File: src/rtl/cpu_pkg.sv
// Shared definitions for the cpu_ctrl_unit slice: widths, opcodes, FSM states
// and instruction field helpers.
package cpu_pkg;

  localparam int unsigned PC_W    = 8;
  localparam int unsigned DATA_W  = 8;
  localparam int unsigned INSTR_W = 8;
  localparam int unsigned REG_AW  = 2;

  localparam int unsigned OP_LSB  = 6;
  localparam int unsigned RS_LSB  = 4;
  localparam int unsigned RT_LSB  = 2;
  localparam int unsigned RD_LSB  = 0;
  localparam int unsigned JOFF_W  = 6;
  localparam int unsigned IMM_W   = 2;

  typedef enum logic [1:0] {
    OP_ADD  = 2'b00,
    OP_SUB  = 2'b01,
    OP_ADDI = 2'b10,
    OP_J    = 2'b11
  } op_e;

  typedef enum logic [2:0] {
    ST_IDLE   = 3'd0,
    ST_FETCH  = 3'd1,
    ST_DECODE = 3'd2,
    ST_EXEC   = 3'd3,
    ST_WB     = 3'd4,
    ST_HALT   = 3'd5
  } state_e;

  function automatic op_e instr_op(input logic [INSTR_W-1:0] i);
    return op_e'(i[OP_LSB +: 2]);
  endfunction

  function automatic logic [REG_AW-1:0] instr_rs(input logic [INSTR_W-1:0] i);
    return i[RS_LSB +: REG_AW];
  endfunction

  function automatic logic [REG_AW-1:0] instr_rt(input logic [INSTR_W-1:0] i);
    return i[RT_LSB +: REG_AW];
  endfunction

  function automatic logic [REG_AW-1:0] instr_rd(input logic [INSTR_W-1:0] i);
    return i[RD_LSB +: REG_AW];
  endfunction

  function automatic logic [DATA_W-1:0] imm_sext(input logic [INSTR_W-1:0] i);
    return {{(DATA_W-IMM_W){i[RD_LSB+IMM_W-1]}}, i[RD_LSB +: IMM_W]};
  endfunction

  function automatic logic [PC_W-1:0] joff_sext(input logic [INSTR_W-1:0] i);
    return {{(PC_W-JOFF_W){i[JOFF_W-1]}}, i[0 +: JOFF_W]};
  endfunction

endpackage

File: src/rtl/cpu_ctrl_unit_if.sv
// Instruction-fetch and register-file port bundle between the controller
// (master) and the memory / register file side (slave).
interface cpu_ctrl_unit_if;
  import cpu_pkg::*;

  logic                 imem_req;
  logic [PC_W-1:0]      imem_addr;
  logic                 imem_valid;
  logic [INSTR_W-1:0]   imem_data;

  logic [REG_AW-1:0]    Read_Register1;
  logic [REG_AW-1:0]    Read_Register2;
  logic [DATA_W-1:0]    Read_Data1;
  logic [DATA_W-1:0]    Read_Data2;
  logic [REG_AW-1:0]    Write_Register;
  logic                 RegWrite;
  logic [DATA_W-1:0]    Write_Data;

  modport master (
    output imem_req, imem_addr,
    input  imem_valid, imem_data,
    output Read_Register1, Read_Register2,
    input  Read_Data1, Read_Data2,
    output Write_Register, RegWrite, Write_Data
  );

  modport slave (
    input  imem_req, imem_addr,
    output imem_valid, imem_data,
    input  Read_Register1, Read_Register2,
    output Read_Data1, Read_Data2,
    input  Write_Register, RegWrite, Write_Data
  );

endinterface

File: src/rtl/alu8.sv
// Combinational 8-bit ALU: add for ADD/ADDI, subtract for SUB, modulo 2^DATA_W.
module alu8
  import cpu_pkg::*;
(
  input  op_e               i_op,
  input  logic [DATA_W-1:0] i_a,
  input  logic [DATA_W-1:0] i_b,
  output logic [DATA_W-1:0] o_y
);

  always_comb begin
    o_y = i_a + i_b;
    if (i_op == OP_SUB) o_y = i_a - i_b;
  end

endmodule

File: src/rtl/cpu_ctrl_unit.sv
// Multi-cycle fetch/decode/execute/write-back controller driving a 4x8
// register file; supports free-running (run) and single-step execution.
module cpu_ctrl_unit
  import cpu_pkg::*;
(
  input  logic              clk,
  input  logic              reset,
  input  logic              run,
  input  logic              step,
  cpu_ctrl_unit_if.master   bus,
  output logic [PC_W-1:0]   pc,
  output logic              instr_done,
  output logic              halted
);

  state_e              r_state;
  logic [PC_W-1:0]     r_pc;
  logic [INSTR_W-1:0]  r_instr;
  logic [DATA_W-1:0]   r_alu_q;
  logic                r_imem_req;
  logic                r_reg_write;
  logic [REG_AW-1:0]   r_wr_reg;
  logic                r_instr_done;
  logic                r_halted;

  op_e                 w_op;
  logic [DATA_W-1:0]   w_alu_b;
  logic [DATA_W-1:0]   w_alu_y;

  assign w_op    = instr_op(r_instr);
  assign w_alu_b = (w_op == OP_ADDI) ? imm_sext(r_instr) : bus.Read_Data2;

  alu8 u_alu (
    .i_op (w_op),
    .i_a  (bus.Read_Data1),
    .i_b  (w_alu_b),
    .o_y  (w_alu_y)
  );

  // Read addresses follow the latched instruction, so they hold between instructions.
  assign bus.Read_Register1 = instr_rs(r_instr);
  assign bus.Read_Register2 = instr_rt(r_instr);
  assign bus.imem_req       = r_imem_req;
  assign bus.imem_addr      = r_pc;
  assign bus.Write_Register = r_wr_reg;
  assign bus.RegWrite       = r_reg_write;
  assign bus.Write_Data     = r_alu_q;
  assign pc                 = r_pc;
  assign instr_done         = r_instr_done;
  assign halted             = r_halted;

  always_ff @(posedge clk or posedge reset) begin
    if (reset) begin
      r_state      <= ST_IDLE;
      r_pc         <= '0;
      r_instr      <= '0;
      r_alu_q      <= '0;
      r_imem_req   <= 1'b0;
      r_reg_write  <= 1'b0;
      r_wr_reg     <= '0;
      r_instr_done <= 1'b0;
      r_halted     <= 1'b0;
    end else begin
      r_reg_write  <= 1'b0;
      r_instr_done <= 1'b0;
      case (r_state)
        ST_IDLE: begin
          if (run || step) begin
            r_state    <= ST_FETCH;
            r_imem_req <= 1'b1;
          end
        end
        ST_FETCH: begin
          if (bus.imem_valid) begin
            r_instr    <= bus.imem_data;
            r_imem_req <= 1'b0;
            r_state    <= ST_DECODE;
          end
        end
        ST_DECODE: begin
          r_alu_q <= w_alu_y;
          r_state <= ST_EXEC;
        end
        ST_EXEC: begin
          if (w_op == OP_J) begin
            // A zero jump offset is the HALT encoding.
            if (r_instr[0 +: JOFF_W] == '0) begin
              r_halted <= 1'b1;
              r_state  <= ST_HALT;
            end else begin
              r_pc         <= r_pc + joff_sext(r_instr);
              r_instr_done <= 1'b1;
              r_state      <= ST_WB;
            end
          end else begin
            r_pc         <= r_pc + PC_W'(1);
            r_reg_write  <= 1'b1;
            r_wr_reg     <= (w_op == OP_ADDI) ? instr_rt(r_instr) : instr_rd(r_instr);
            r_instr_done <= 1'b1;
            r_state      <= ST_WB;
          end
        end
        ST_WB: begin
          if (run) begin
            r_imem_req <= 1'b1;
            r_state    <= ST_FETCH;
          end else begin
            r_state    <= ST_IDLE;
          end
        end
        ST_HALT: r_state <= ST_HALT;
        default: r_state <= ST_IDLE;
      endcase
    end
  end

endmodule

File: src/flat_wrapper.sv
// flat-port wrapper written by rule: the top's interface ports become plain ports
module cpu_ctrl_unit_flat import cpu_pkg::*;
  (clk, reset, run, step, pc, instr_done, halted, bus_imem_req, bus_imem_addr, bus_imem_valid, bus_imem_data, bus_Read_Register1, bus_Read_Register2, bus_Read_Data1, bus_Read_Data2, bus_Write_Register, bus_RegWrite, bus_Write_Data);
  cpu_ctrl_unit_if bus_i ();
  input  logic clk;
  input  logic reset;
  input  logic run;
  input  logic step;
  output logic [PC_W-1:0] pc;
  output logic instr_done;
  output logic halted;
  output wire logic [$bits(bus_i.imem_req)-1:0] bus_imem_req;
  output wire logic [$bits(bus_i.imem_addr)-1:0] bus_imem_addr;
  input wire logic [$bits(bus_i.imem_valid)-1:0] bus_imem_valid;
  input wire logic [$bits(bus_i.imem_data)-1:0] bus_imem_data;
  output wire logic [$bits(bus_i.Read_Register1)-1:0] bus_Read_Register1;
  output wire logic [$bits(bus_i.Read_Register2)-1:0] bus_Read_Register2;
  input wire logic [$bits(bus_i.Read_Data1)-1:0] bus_Read_Data1;
  input wire logic [$bits(bus_i.Read_Data2)-1:0] bus_Read_Data2;
  output wire logic [$bits(bus_i.Write_Register)-1:0] bus_Write_Register;
  output wire logic [$bits(bus_i.RegWrite)-1:0] bus_RegWrite;
  output wire logic [$bits(bus_i.Write_Data)-1:0] bus_Write_Data;
  assign bus_imem_req = bus_i.imem_req;
  assign bus_imem_addr = bus_i.imem_addr;
  assign bus_i.imem_valid = bus_imem_valid;
  assign bus_i.imem_data = bus_imem_data;
  assign bus_Read_Register1 = bus_i.Read_Register1;
  assign bus_Read_Register2 = bus_i.Read_Register2;
  assign bus_i.Read_Data1 = bus_Read_Data1;
  assign bus_i.Read_Data2 = bus_Read_Data2;
  assign bus_Write_Register = bus_i.Write_Register;
  assign bus_RegWrite = bus_i.RegWrite;
  assign bus_Write_Data = bus_i.Write_Data;
  cpu_ctrl_unit u_core (.clk(clk), .reset(reset), .run(run), .step(step), .bus(bus_i), .pc(pc), .instr_done(instr_done), .halted(halted));
endmodule
File: config.mk
export PLATFORM = ihp-sg13g2
export DESIGN_NAME = cpu_ctrl_unit_flat
export DESIGN_NICKNAME = d
export VERILOG_FILES = /design/src/rtl/cpu_pkg.sv /design/src/rtl/cpu_ctrl_unit_if.sv /design/src/rtl/alu8.sv /design/src/rtl/cpu_ctrl_unit.sv /design/src/flat_wrapper.sv
export SDC_FILE = /design/constraint.sdc
export NUM_CORES = 1
export LEC_CHECK = 0
export BUFFER_PORTS_ARGS = -buffer_cell sg13g2_buf_1
export CAP_MARGIN = 10
export CORE_AREA = 18 18 118 121
export DETAILED_ROUTE_END_ITERATION = 16
export DIE_AREA = 0 0 136 139
export PLACE_DENSITY = 0.72
export SETUP_SLACK_MARGIN = 0.4
export SLEW_MARGIN = 10
export SYNTH_ARGS = -nofsm -noshare
export SYNTH_HDL_FRONTEND = slang
export SYNTH_SLANG_ARGS = --single-unit
File: constraint.sdc
create_clock -name clk -period 5.5 [get_ports clk]
set_clock_uncertainty 0.2 [all_clocks]
set_input_delay 0 -clock clk [delete_from_list [all_inputs] [get_ports clk]]
set_output_delay 0 -clock clk [all_outputs]
set_load 0.005 [all_outputs]
==> run summary, run 1 <==
outcome: complete, no violations
fin crit share: 48.1%
initial antenna violation count: 0
Setup violations, final: 0
final net count: 412
setup bufs post-CTS: 0
Max rail drop VDD: 0.00264 V
Slowest cell on crit path: dlygate4sd3_1
Commonest cells post-synth: dfrbpq_1 (33), o21ai_1 (28), nand2_1 (27)
Setup crit end kind: flip-flop
Seq pwr share: 44.3%
Root Driver: buf_4
RD Place Congestion: 0.487
maxcap violations: 0
vias in the first global route: 2,191
YS warnings: 1
Hold Fails Final Rpt: 0
post-synthesis sequential area ratio: 37.7%
Metal3 wire len: 3550 um
crit-path max cell delay: 0.39 ns
Mapped Cells: 294
total track usage: 6.03%
ratio of cells with drive above 1 in the final layout: 4.38%
Yosys top cell area share: 37.7%
combinational share of power: 45.7%
Port Buf Inserts: 62
# resized after CTS: 0
Seq cells post-synth: 33
post-route ant nets: 0
fmax: 0.378 GHz
first-pass GRT wire length: 12,900 um
row count: 27
CP cell instances: buf_1 > buf_1 > buf_1 > nor2_2 > a221oi_1 > o21ai_1 > a221oi_1 > a21oi_1 > nor3_2 > nor2_1 > a21oi_1 > xnor2_1 > dlygate4sd3_1 > o21ai_1
Die W: 136 um
Congestion Overflow GR: 0
Worst Path Required: 5.39 ns
Slew headroom: 89.7%
Post-synth top flop: dfrbpq_1
cell with the most instances after synthesis: dfrbpq_1
CTS clk-pin slew, worst paths: 0.04 ns
worst slack, placed: 2.99 ns
Ant. Diodes: 0
DP HPWL: 6390 um
vias post-DR: 2,165
crit path launch type: flip-flop
post-synth cell types: 31
Tmin final: 2.65 ns
pin count of the biggest net entering global routing: 9
core footprint: 10,100 um^2
Worst Hold Path Cells: 4
share of total power in the clock network: 10.0%
setup_tns: 0 ns
max-fanout violation count: 0
Sw Pwr: 402 uW
# IOs: 63
pwr/cell area: 240 nW/um^2
DIE AREA: 18,900 um^2
RSZ-0062 raised after global routing: no
DR WL/cell: 20.9 um
Tap Count: 0
WS Path Type: reg -> reg
Slew Limit Fails: 0
H-tree depth: 3
Area after DPL: 4610 um^2
DR pass1 iterations: 4
Sink Count: 33
Metal2 Routed Length: 4440 um
post-synthesis average cell area: 14.6 um^2
Reg2Reg Depth: 14
Post-Syn Nets: 323
clock buffer count from CTS: 9
Area contributors post-synth: dfrbpq_1 (38%), xnor2_1 (6.1%), mux2_1 (5.9%)
fillers: 597
number of DRC markers in iteration 0: 126
Synth area leader: dfrbpq_1
Hold Path Class: in -> reg
Mapped Area: 4290 um^2
initial core utilization: 42.3%
overall die height: 139 um
Sw Share: 32.4%
Worst-Skew Late Latency: 0.23 ns
CP most frequent cell: buf_1
design area: 5170 um^2
CP Data Arrival Time: 2.54 ns
Worst Path Max Fanout: 8
Post-Route WL: 8120 um
setup slack after layout: 2.85 ns
Pint: 838 uW
Lkg Pwr: 0.338 uW
growth of design area from synthesis to finish: 20.6%
via/cell ratio: 5.58
worst-margin pin slew: 0.257 ns
CTS tree: built
DRC: 0
wire length on Metal4: 129 um
clk buf depth: 2
## metal layers
metal   up-vias  part of all wire [%]  GRT usage [%]
Metal5        -                     0              0
Metal4        0                   1.6         0.0725
Metal3       24                    44           9.45
Metal2      944                    55           15.1
Metal1     1197                     -              -
## layout by cell type, fill, tap and decap left out, types with 10 or more instances in the layout
cell type / synthesis / layout
nor2b_1: 13 / 13
nor2_1: 18 / 18
nand2_1: 27 / 27
dfrbpq_1: 33 / 33
inv_1: 17 / 24
dlygate4sd3_1: 0 / 24
xnor2_1: 18 / 18
mux2_1: 14 / 14
o21ai_1: 28 / 28
a21oi_1: 21 / 21
buf_1: 19 / 80
and2_1: 10 / 10
## registers in the layout (all words and copies together), names as in the netlist
signal,cells
u_core.bus.Write_Register,2
u_core.bus.Write_Data,8
u_core.bus.RegWrite,1
u_core.r_state,3
u_core.instr_done,1
u_core.r_instr,8
u_core.bus.imem_addr,8
u_core.halted,1
u_core.bus.imem_req,1
## area by class of cell
cell class	count	area, um^2	area share [%]
sequential	33	1620	31.3
clock buffer	9	131	2.53
timing repair buffer	104	973	18.8
multi-input combinational	218	2320	44.8
inverter	17	92.5	1.79
clock inverter	7	38.1	0.737
## per-stage QoR
| stage | utilization [%] | hold slack, ns | cells | total power, uW |
|---|---|---|---|---|
| after floorplan | - | -0.104 | 294 | 956 |
| after global placement | 45.4 | -0.0414 | 348 | 1060 |
| after detailed placement | 45.4 | -0.0311 | 348 | 1070 |
| after CTS | 51.0 | 0.0153 | 388 | 1250 |
| after global routing | 51.0 | 0.0248 | 388 | 1340 |
| final | 51.0 | 0.0276 | 388 | 1240 |
## cell families (layout without fill, tap and decap cells)
kind of cell,Yosys count,in the layout,synth area share (%)
flops,33,33,37.7
compound gates,65,65,15.0
simple gates,114,114,24.5
buf+inv,43,137,8.21
mux,15,15,6.39
xor+xnor,24,24,8.13
## final timing paths
check	slack, ns	start	end
min	0.03	bus_Read_Data1[7]	u_core.bus.Write_Data[7]$_DFFE_PP0P_
max reg2reg	2.85	u_core.r_instr[6]$_DFFE_PP0P_	u_core.bus.Write_Data[5]$_DFFE_PP0P_
min in group asynchronous	0.29	reset	u_core.r_instr[1]$_DFFE_PP0P_
max in group asynchronous	4.31	reset	u_core.r_instr[4]$_DFFE_PP0P_
max	2.85	u_core.r_instr[6]$_DFFE_PP0P_	u_core.bus.Write_Data[5]$_DFFE_PP0P_
min reg2reg	0.09	u_core.bus.Write_Data[3]$_DFFE_PP0P_	u_core.bus.Write_Data[3]$_DFFE_PP0P_
## critical path: cells and delay by family (launching register included)
family | cells | cell delay (ns)
AO/OA/AOI/OAI | 6 | 0.87
buffers and inverters | 4 | 0.86
AND/OR/NAND/NOR | 3 | 0.30
flip-flops | 1 | 0.21
XOR/XNOR | 1 | 0.08
## power groups by stage
stage / Clock [uW] / Combinational (uW) / Sequential (uW)
4_1_cts: 129 / 568 / 552
5_1_grt: 140 / 633 / 564
6_report: 124 / 567 / 550
3_5_place_dp: 0 / 517 / 555
3_3_place_gp: 0 / 511 / 552
2_1_floorplan: 0 / 417 / 539
## timing repair
action | 4_1_cts | 5_1_grt
hold buffers | 24 | 0
setup endpoints to repair | 0 | 0
endpoints found under the hold margin | 23 | 0
No activity file was read; power rests on OpenSTA's default activity.
==> run 2: changes to the inputs <==
--- a/config.mk
+++ b/config.mk
@@ -5,12 +5,13 @@
 export SDC_FILE = /design/constraint.sdc
 export NUM_CORES = 1
 export LEC_CHECK = 0
+export ABC_AREA = 1
 export BUFFER_PORTS_ARGS = -buffer_cell sg13g2_buf_1
 export CAP_MARGIN = 10
-export CORE_AREA = 18 18 118 121
+export CORE_AREA = 18 18 112 115
 export DETAILED_ROUTE_END_ITERATION = 16
-export DIE_AREA = 0 0 136 139
-export PLACE_DENSITY = 0.72
+export DIE_AREA = 0 0 130 133
+export PLACE_DENSITY = 0.76
 export SETUP_SLACK_MARGIN = 0.4
 export SLEW_MARGIN = 10
 export SYNTH_ARGS = -nofsm -noshare
==> constraint.sdc (replaced) <==
create_clock -name clk -period 2.3 [get_ports clk]
set_clock_uncertainty 0.2 [all_clocks]
set_input_delay 0 -clock clk [delete_from_list [all_inputs] [get_ports clk]]
set_output_delay 0 -clock clk [all_outputs]
set_load 0.005 [all_outputs]
==> run summary, run 2 <==
outcome: finished with violations
failing checks: negative hold slack
Top Family by Delay on Critical Path: simple AND/OR/NAND/NOR gates
Hold Fails Final Rpt: 2 (+2)
cell with the most instances after synthesis: nand2_1
vias post-DR: 2,048 (-5.4%)
number of DRC markers in iteration 0: 137 (+8.7%)
Lkg Pwr: 0.270 uW (-20%)
combinational share of power: 47.3% (+1.6 points)
Commonest cells post-synth: nand2_1 (43), inv_1 (36), dfrbpq_1 (33)
CP Buf/Inv Count: 2 (-2)
total track usage: 6.16% (+0.13 points)
H-tree depth: 3 (unchanged)
row count: 25 (-7.4%)
Metal2 Routed Length: 4530 um (+1.8%)
post-synthesis sequential area ratio: 42.7% (+5.0 points)
final net count: 418 (+1.5%)
crit path launch type: flip-flop
Ant. Diodes: 0 (unchanged)
Seq cells post-synth: 33 (unchanged)
design area: 4930 um^2 (-4.6%)
ratio of cells with drive above 1 in the final layout: 12.7% (+8.3 points)
CTS tree: built
Synth area leader: dfrbpq_1
Setup violations, final: 0 (unchanged)
Hold Path Class: in -> reg
DR pass1 iterations: 4 (unchanged)
pin count of the biggest net entering global routing: 9 (unchanged)
Sink Count: 33 (unchanged)
most frequent cells in the layout: buf_1 (89), inv_1 (41), nand2_1 (36), dfrbpq_1 (31), nor2_1 (26)
Port Buf Inserts: 62 (unchanged)
WS Path Type: reg -> reg
Metal3 wire len: 2840 um (-20%)
Area after DPL: 4180 um^2 (-9.3%)
fin crit share: 84.8% (+37 points)
post-synth cell types: 27 (-13%)
post-route ant nets: 0 (unchanged)
Worst-Skew Late Latency: 0.22 ns (about the same)
Post-Route WL: 7700 um (-5.1%)
max-fanout violation count: 0 (unchanged)
Yosys top cell area share: 42.7% (+5.0 points)
Post-Syn Nets: 308 (-4.6%)
Worst Path Max Fanout: 7 (-1)
DR WL/cell: 19.6 um (-6.6%)
wire length on Metal4: 336 um (+160%)
most common cell after layout, fill and taps aside: buf_1
initial core utilization: 42.8% (+0.53 points)
clock buffer count from CTS: 9 (unchanged)
DIE AREA: 17,300 um^2 (-8.5%)
Max rail drop VDD: 0.0134 V (+410%)
fmax: 0.513 GHz (+36%)
Congestion Overflow GR: 0 (unchanged)
Area contributors post-synth: dfrbpq_1 (43%), xnor2_1 (8.8%), nand2_1 (8.2%)
CP most frequent cell: nand2_2
Mapped Area: 3780 um^2 (-12%)
Mapped Cells: 279 (-5.1%)
# IOs: 63 (unchanged)
worst-margin pin slew: 0.396 ns (+0.139 ns)
crit-path max cell delay: 0.21 ns (-0.18 ns)
Sw Share: 34.3% (+1.9 points)
Post-synth top flop: dfrbpq_1
core footprint: 8850 um^2 (-13%)
Slew Limit Fails: 0 (unchanged)
CP cell instances: inv_4 > nand2_2 > buf_8 > nand2_2 > nand2_2 > nor2_2 > nand2_2 > or2_1 > nor2_2 > a21oi_2 > o21ai_1 > o21ai_1 > xnor2_1 > nand2_1 > nand2_2 > nand2_2 > nand2_2 > nand2_1 > nand3_1 > nand2_1
Pint: 1940 uW (+130%)
overall die height: 133 um (-4.3%)
Tmin final: 1.95 ns (-0.695 ns)
Seq pwr share: 42.8% (-1.5 points)
DP HPWL: 5700 um (-11%)
via/cell ratio: 5.20 (-6.8%)
first-pass GRT wire length: 11,900 um (-8.1%)
YS warnings: 1 (unchanged)
pwr/cell area: 599 nW/um^2 (+150%)
initial antenna violation count: 0 (unchanged)
Slowest cell on crit path: dfrbpq_2
clk buf depth: 2 (unchanged)
Tap Count: 0 (unchanged)
share of total power in the clock network: 9.9% (about the same)
hold slack: -0.0752 ns (-0.103 ns)
CTS clk-pin slew, worst paths: 0.04 ns (about the same)
RD Place Congestion: 0.481 (-1.3%)
Worst Path Required: 2.20 ns (-3.19 ns)
Root Driver: buf_4
setup_tns: 0 ns (unchanged)
CP Data Arrival Time: 1.85 ns (-0.69 ns)
post-synthesis average cell area: 13.6 um^2 (-6.9%)
Setup crit end kind: flip-flop
RSZ-0062 raised after global routing: yes
vias in the first global route: 1,952 (-11%)
maxcap violations: 0 (unchanged)
Die W: 130 um (-4.4%)
Slew headroom: 84.2% (-5.5 points)
growth of design area from synthesis to finish: 30.2%
Sw Pwr: 1010 uW (+150%)
DRC: 0 (unchanged)
[run 2: power groups by stage]
stage / clock [uW] / sequential [uW] / combinational (uW)
final: 292 / 1260 / 1400
after global routing: 330 / 1290 / 1570
after CTS: 303 / 1260 / 1300
after detailed placement: 0 / 1270 / 1200
after global placement: 0 / 1260 / 1160
after floorplan: 0 / 1250 / 916
[run 2: repair_timing]
item,CTS,global route
pin swaps,3,17
hold endpoints to repair,22,3
setup buffers,7,16
hold buffers,20,1
gates resized for setup,6,15
setup endpoints to repair,5,6
[run 2: cell families after synthesis]
kind of cell	after synthesis	synth area share (%)
compound gates	50	12.8
xor+xnor	27	10.4
buf+inv	54	8.92
flops	33	42.7
mux	1	0.479
simple gates	114	24.8
[run 2: final cells by class]
class	instances	area, um^2
multi-input combinational	192	1870
inverter	39	225
timing repair buffer	114	1040
clock buffer	9	131
sequential	33	1620
clock inverter	7	38.1
fill	518	3920
[run 2: worst paths after layout]
path | from | endpoint | slack [ns] | cells after the start
max | u_core.r_instr[6]$_DFFE_PP0P_ | u_core.bus.Write_Data[7]$_DFFE_PP0P_ | 0.35 | 20
min | bus_Read_Data1[4] | u_core.bus.Write_Data[4]$_DFFE_PP0P_ | -0.08 | 4
max reg2reg | u_core.r_instr[6]$_DFFE_PP0P_ | u_core.bus.Write_Data[7]$_DFFE_PP0P_ | 0.35 | 20
min reg2reg | u_core.bus.imem_addr[7]$_DFFE_PP0P_ | u_core.bus.imem_addr[7]$_DFFE_PP0P_ | 0.08 | 1
max in group asynchronous | reset | u_core.r_instr[0]$_DFFE_PP0P_ | 1.12 | 5
min in group asynchronous | reset | u_core.bus.Write_Register[1]$_DFFE_PP0P_ | 0.23 | 3
[run 2: worst register-to-register path, stage delays in order, from the launching register on]
cell and delay, ns:
dfrbpq_2 0.21, inv_4 0.04, nand2_2 0.06, buf_8 0.09, nand2_2 0.04, nand2_2 0.06
nor2_2 0.09, nand2_2 0.06, or2_1 0.13, nor2_2 0.09, a21oi_2 0.07, o21ai_1 0.06
o21ai_1 0.13, xnor2_1 0.14, nand2_1 0.06, nand2_2 0.06, nand2_2 0.05, nand2_2 0.04
nand2_1 0.03, nand3_1 0.07, nand2_1 0.05
[run 2: through the flow]
stage / utilization, % / hold slack, ns / std cells / setup WS [ns] / total power (uW)
floorplan: - / -0.101 / 279 / 0.517 / 2160
global placement: 47.2 / -0.0379 / 334 / 0.310 / 2420
detailed placement: 47.2 / -0.0353 / 334 / 0.200 / 2460
CTS: 53.7 / -0.0963 / 377 / 0.386 / 2860
global route: 55.7 / -0.0792 / 394 / 0.174 / 3190
finish: 55.7 / -0.0752 / 394 / 0.349 / 2950
[run 2: layer usage]
layer / vias up / part of all wire (%) / global-route usage, %
Metal4: 0 / 4.4 / 0
Metal2: 886 / 59 / 17.9
Metal1: 1117 / - / -
Metal5: - / 0 / 0
Metal3: 45 / 37 / 8.23
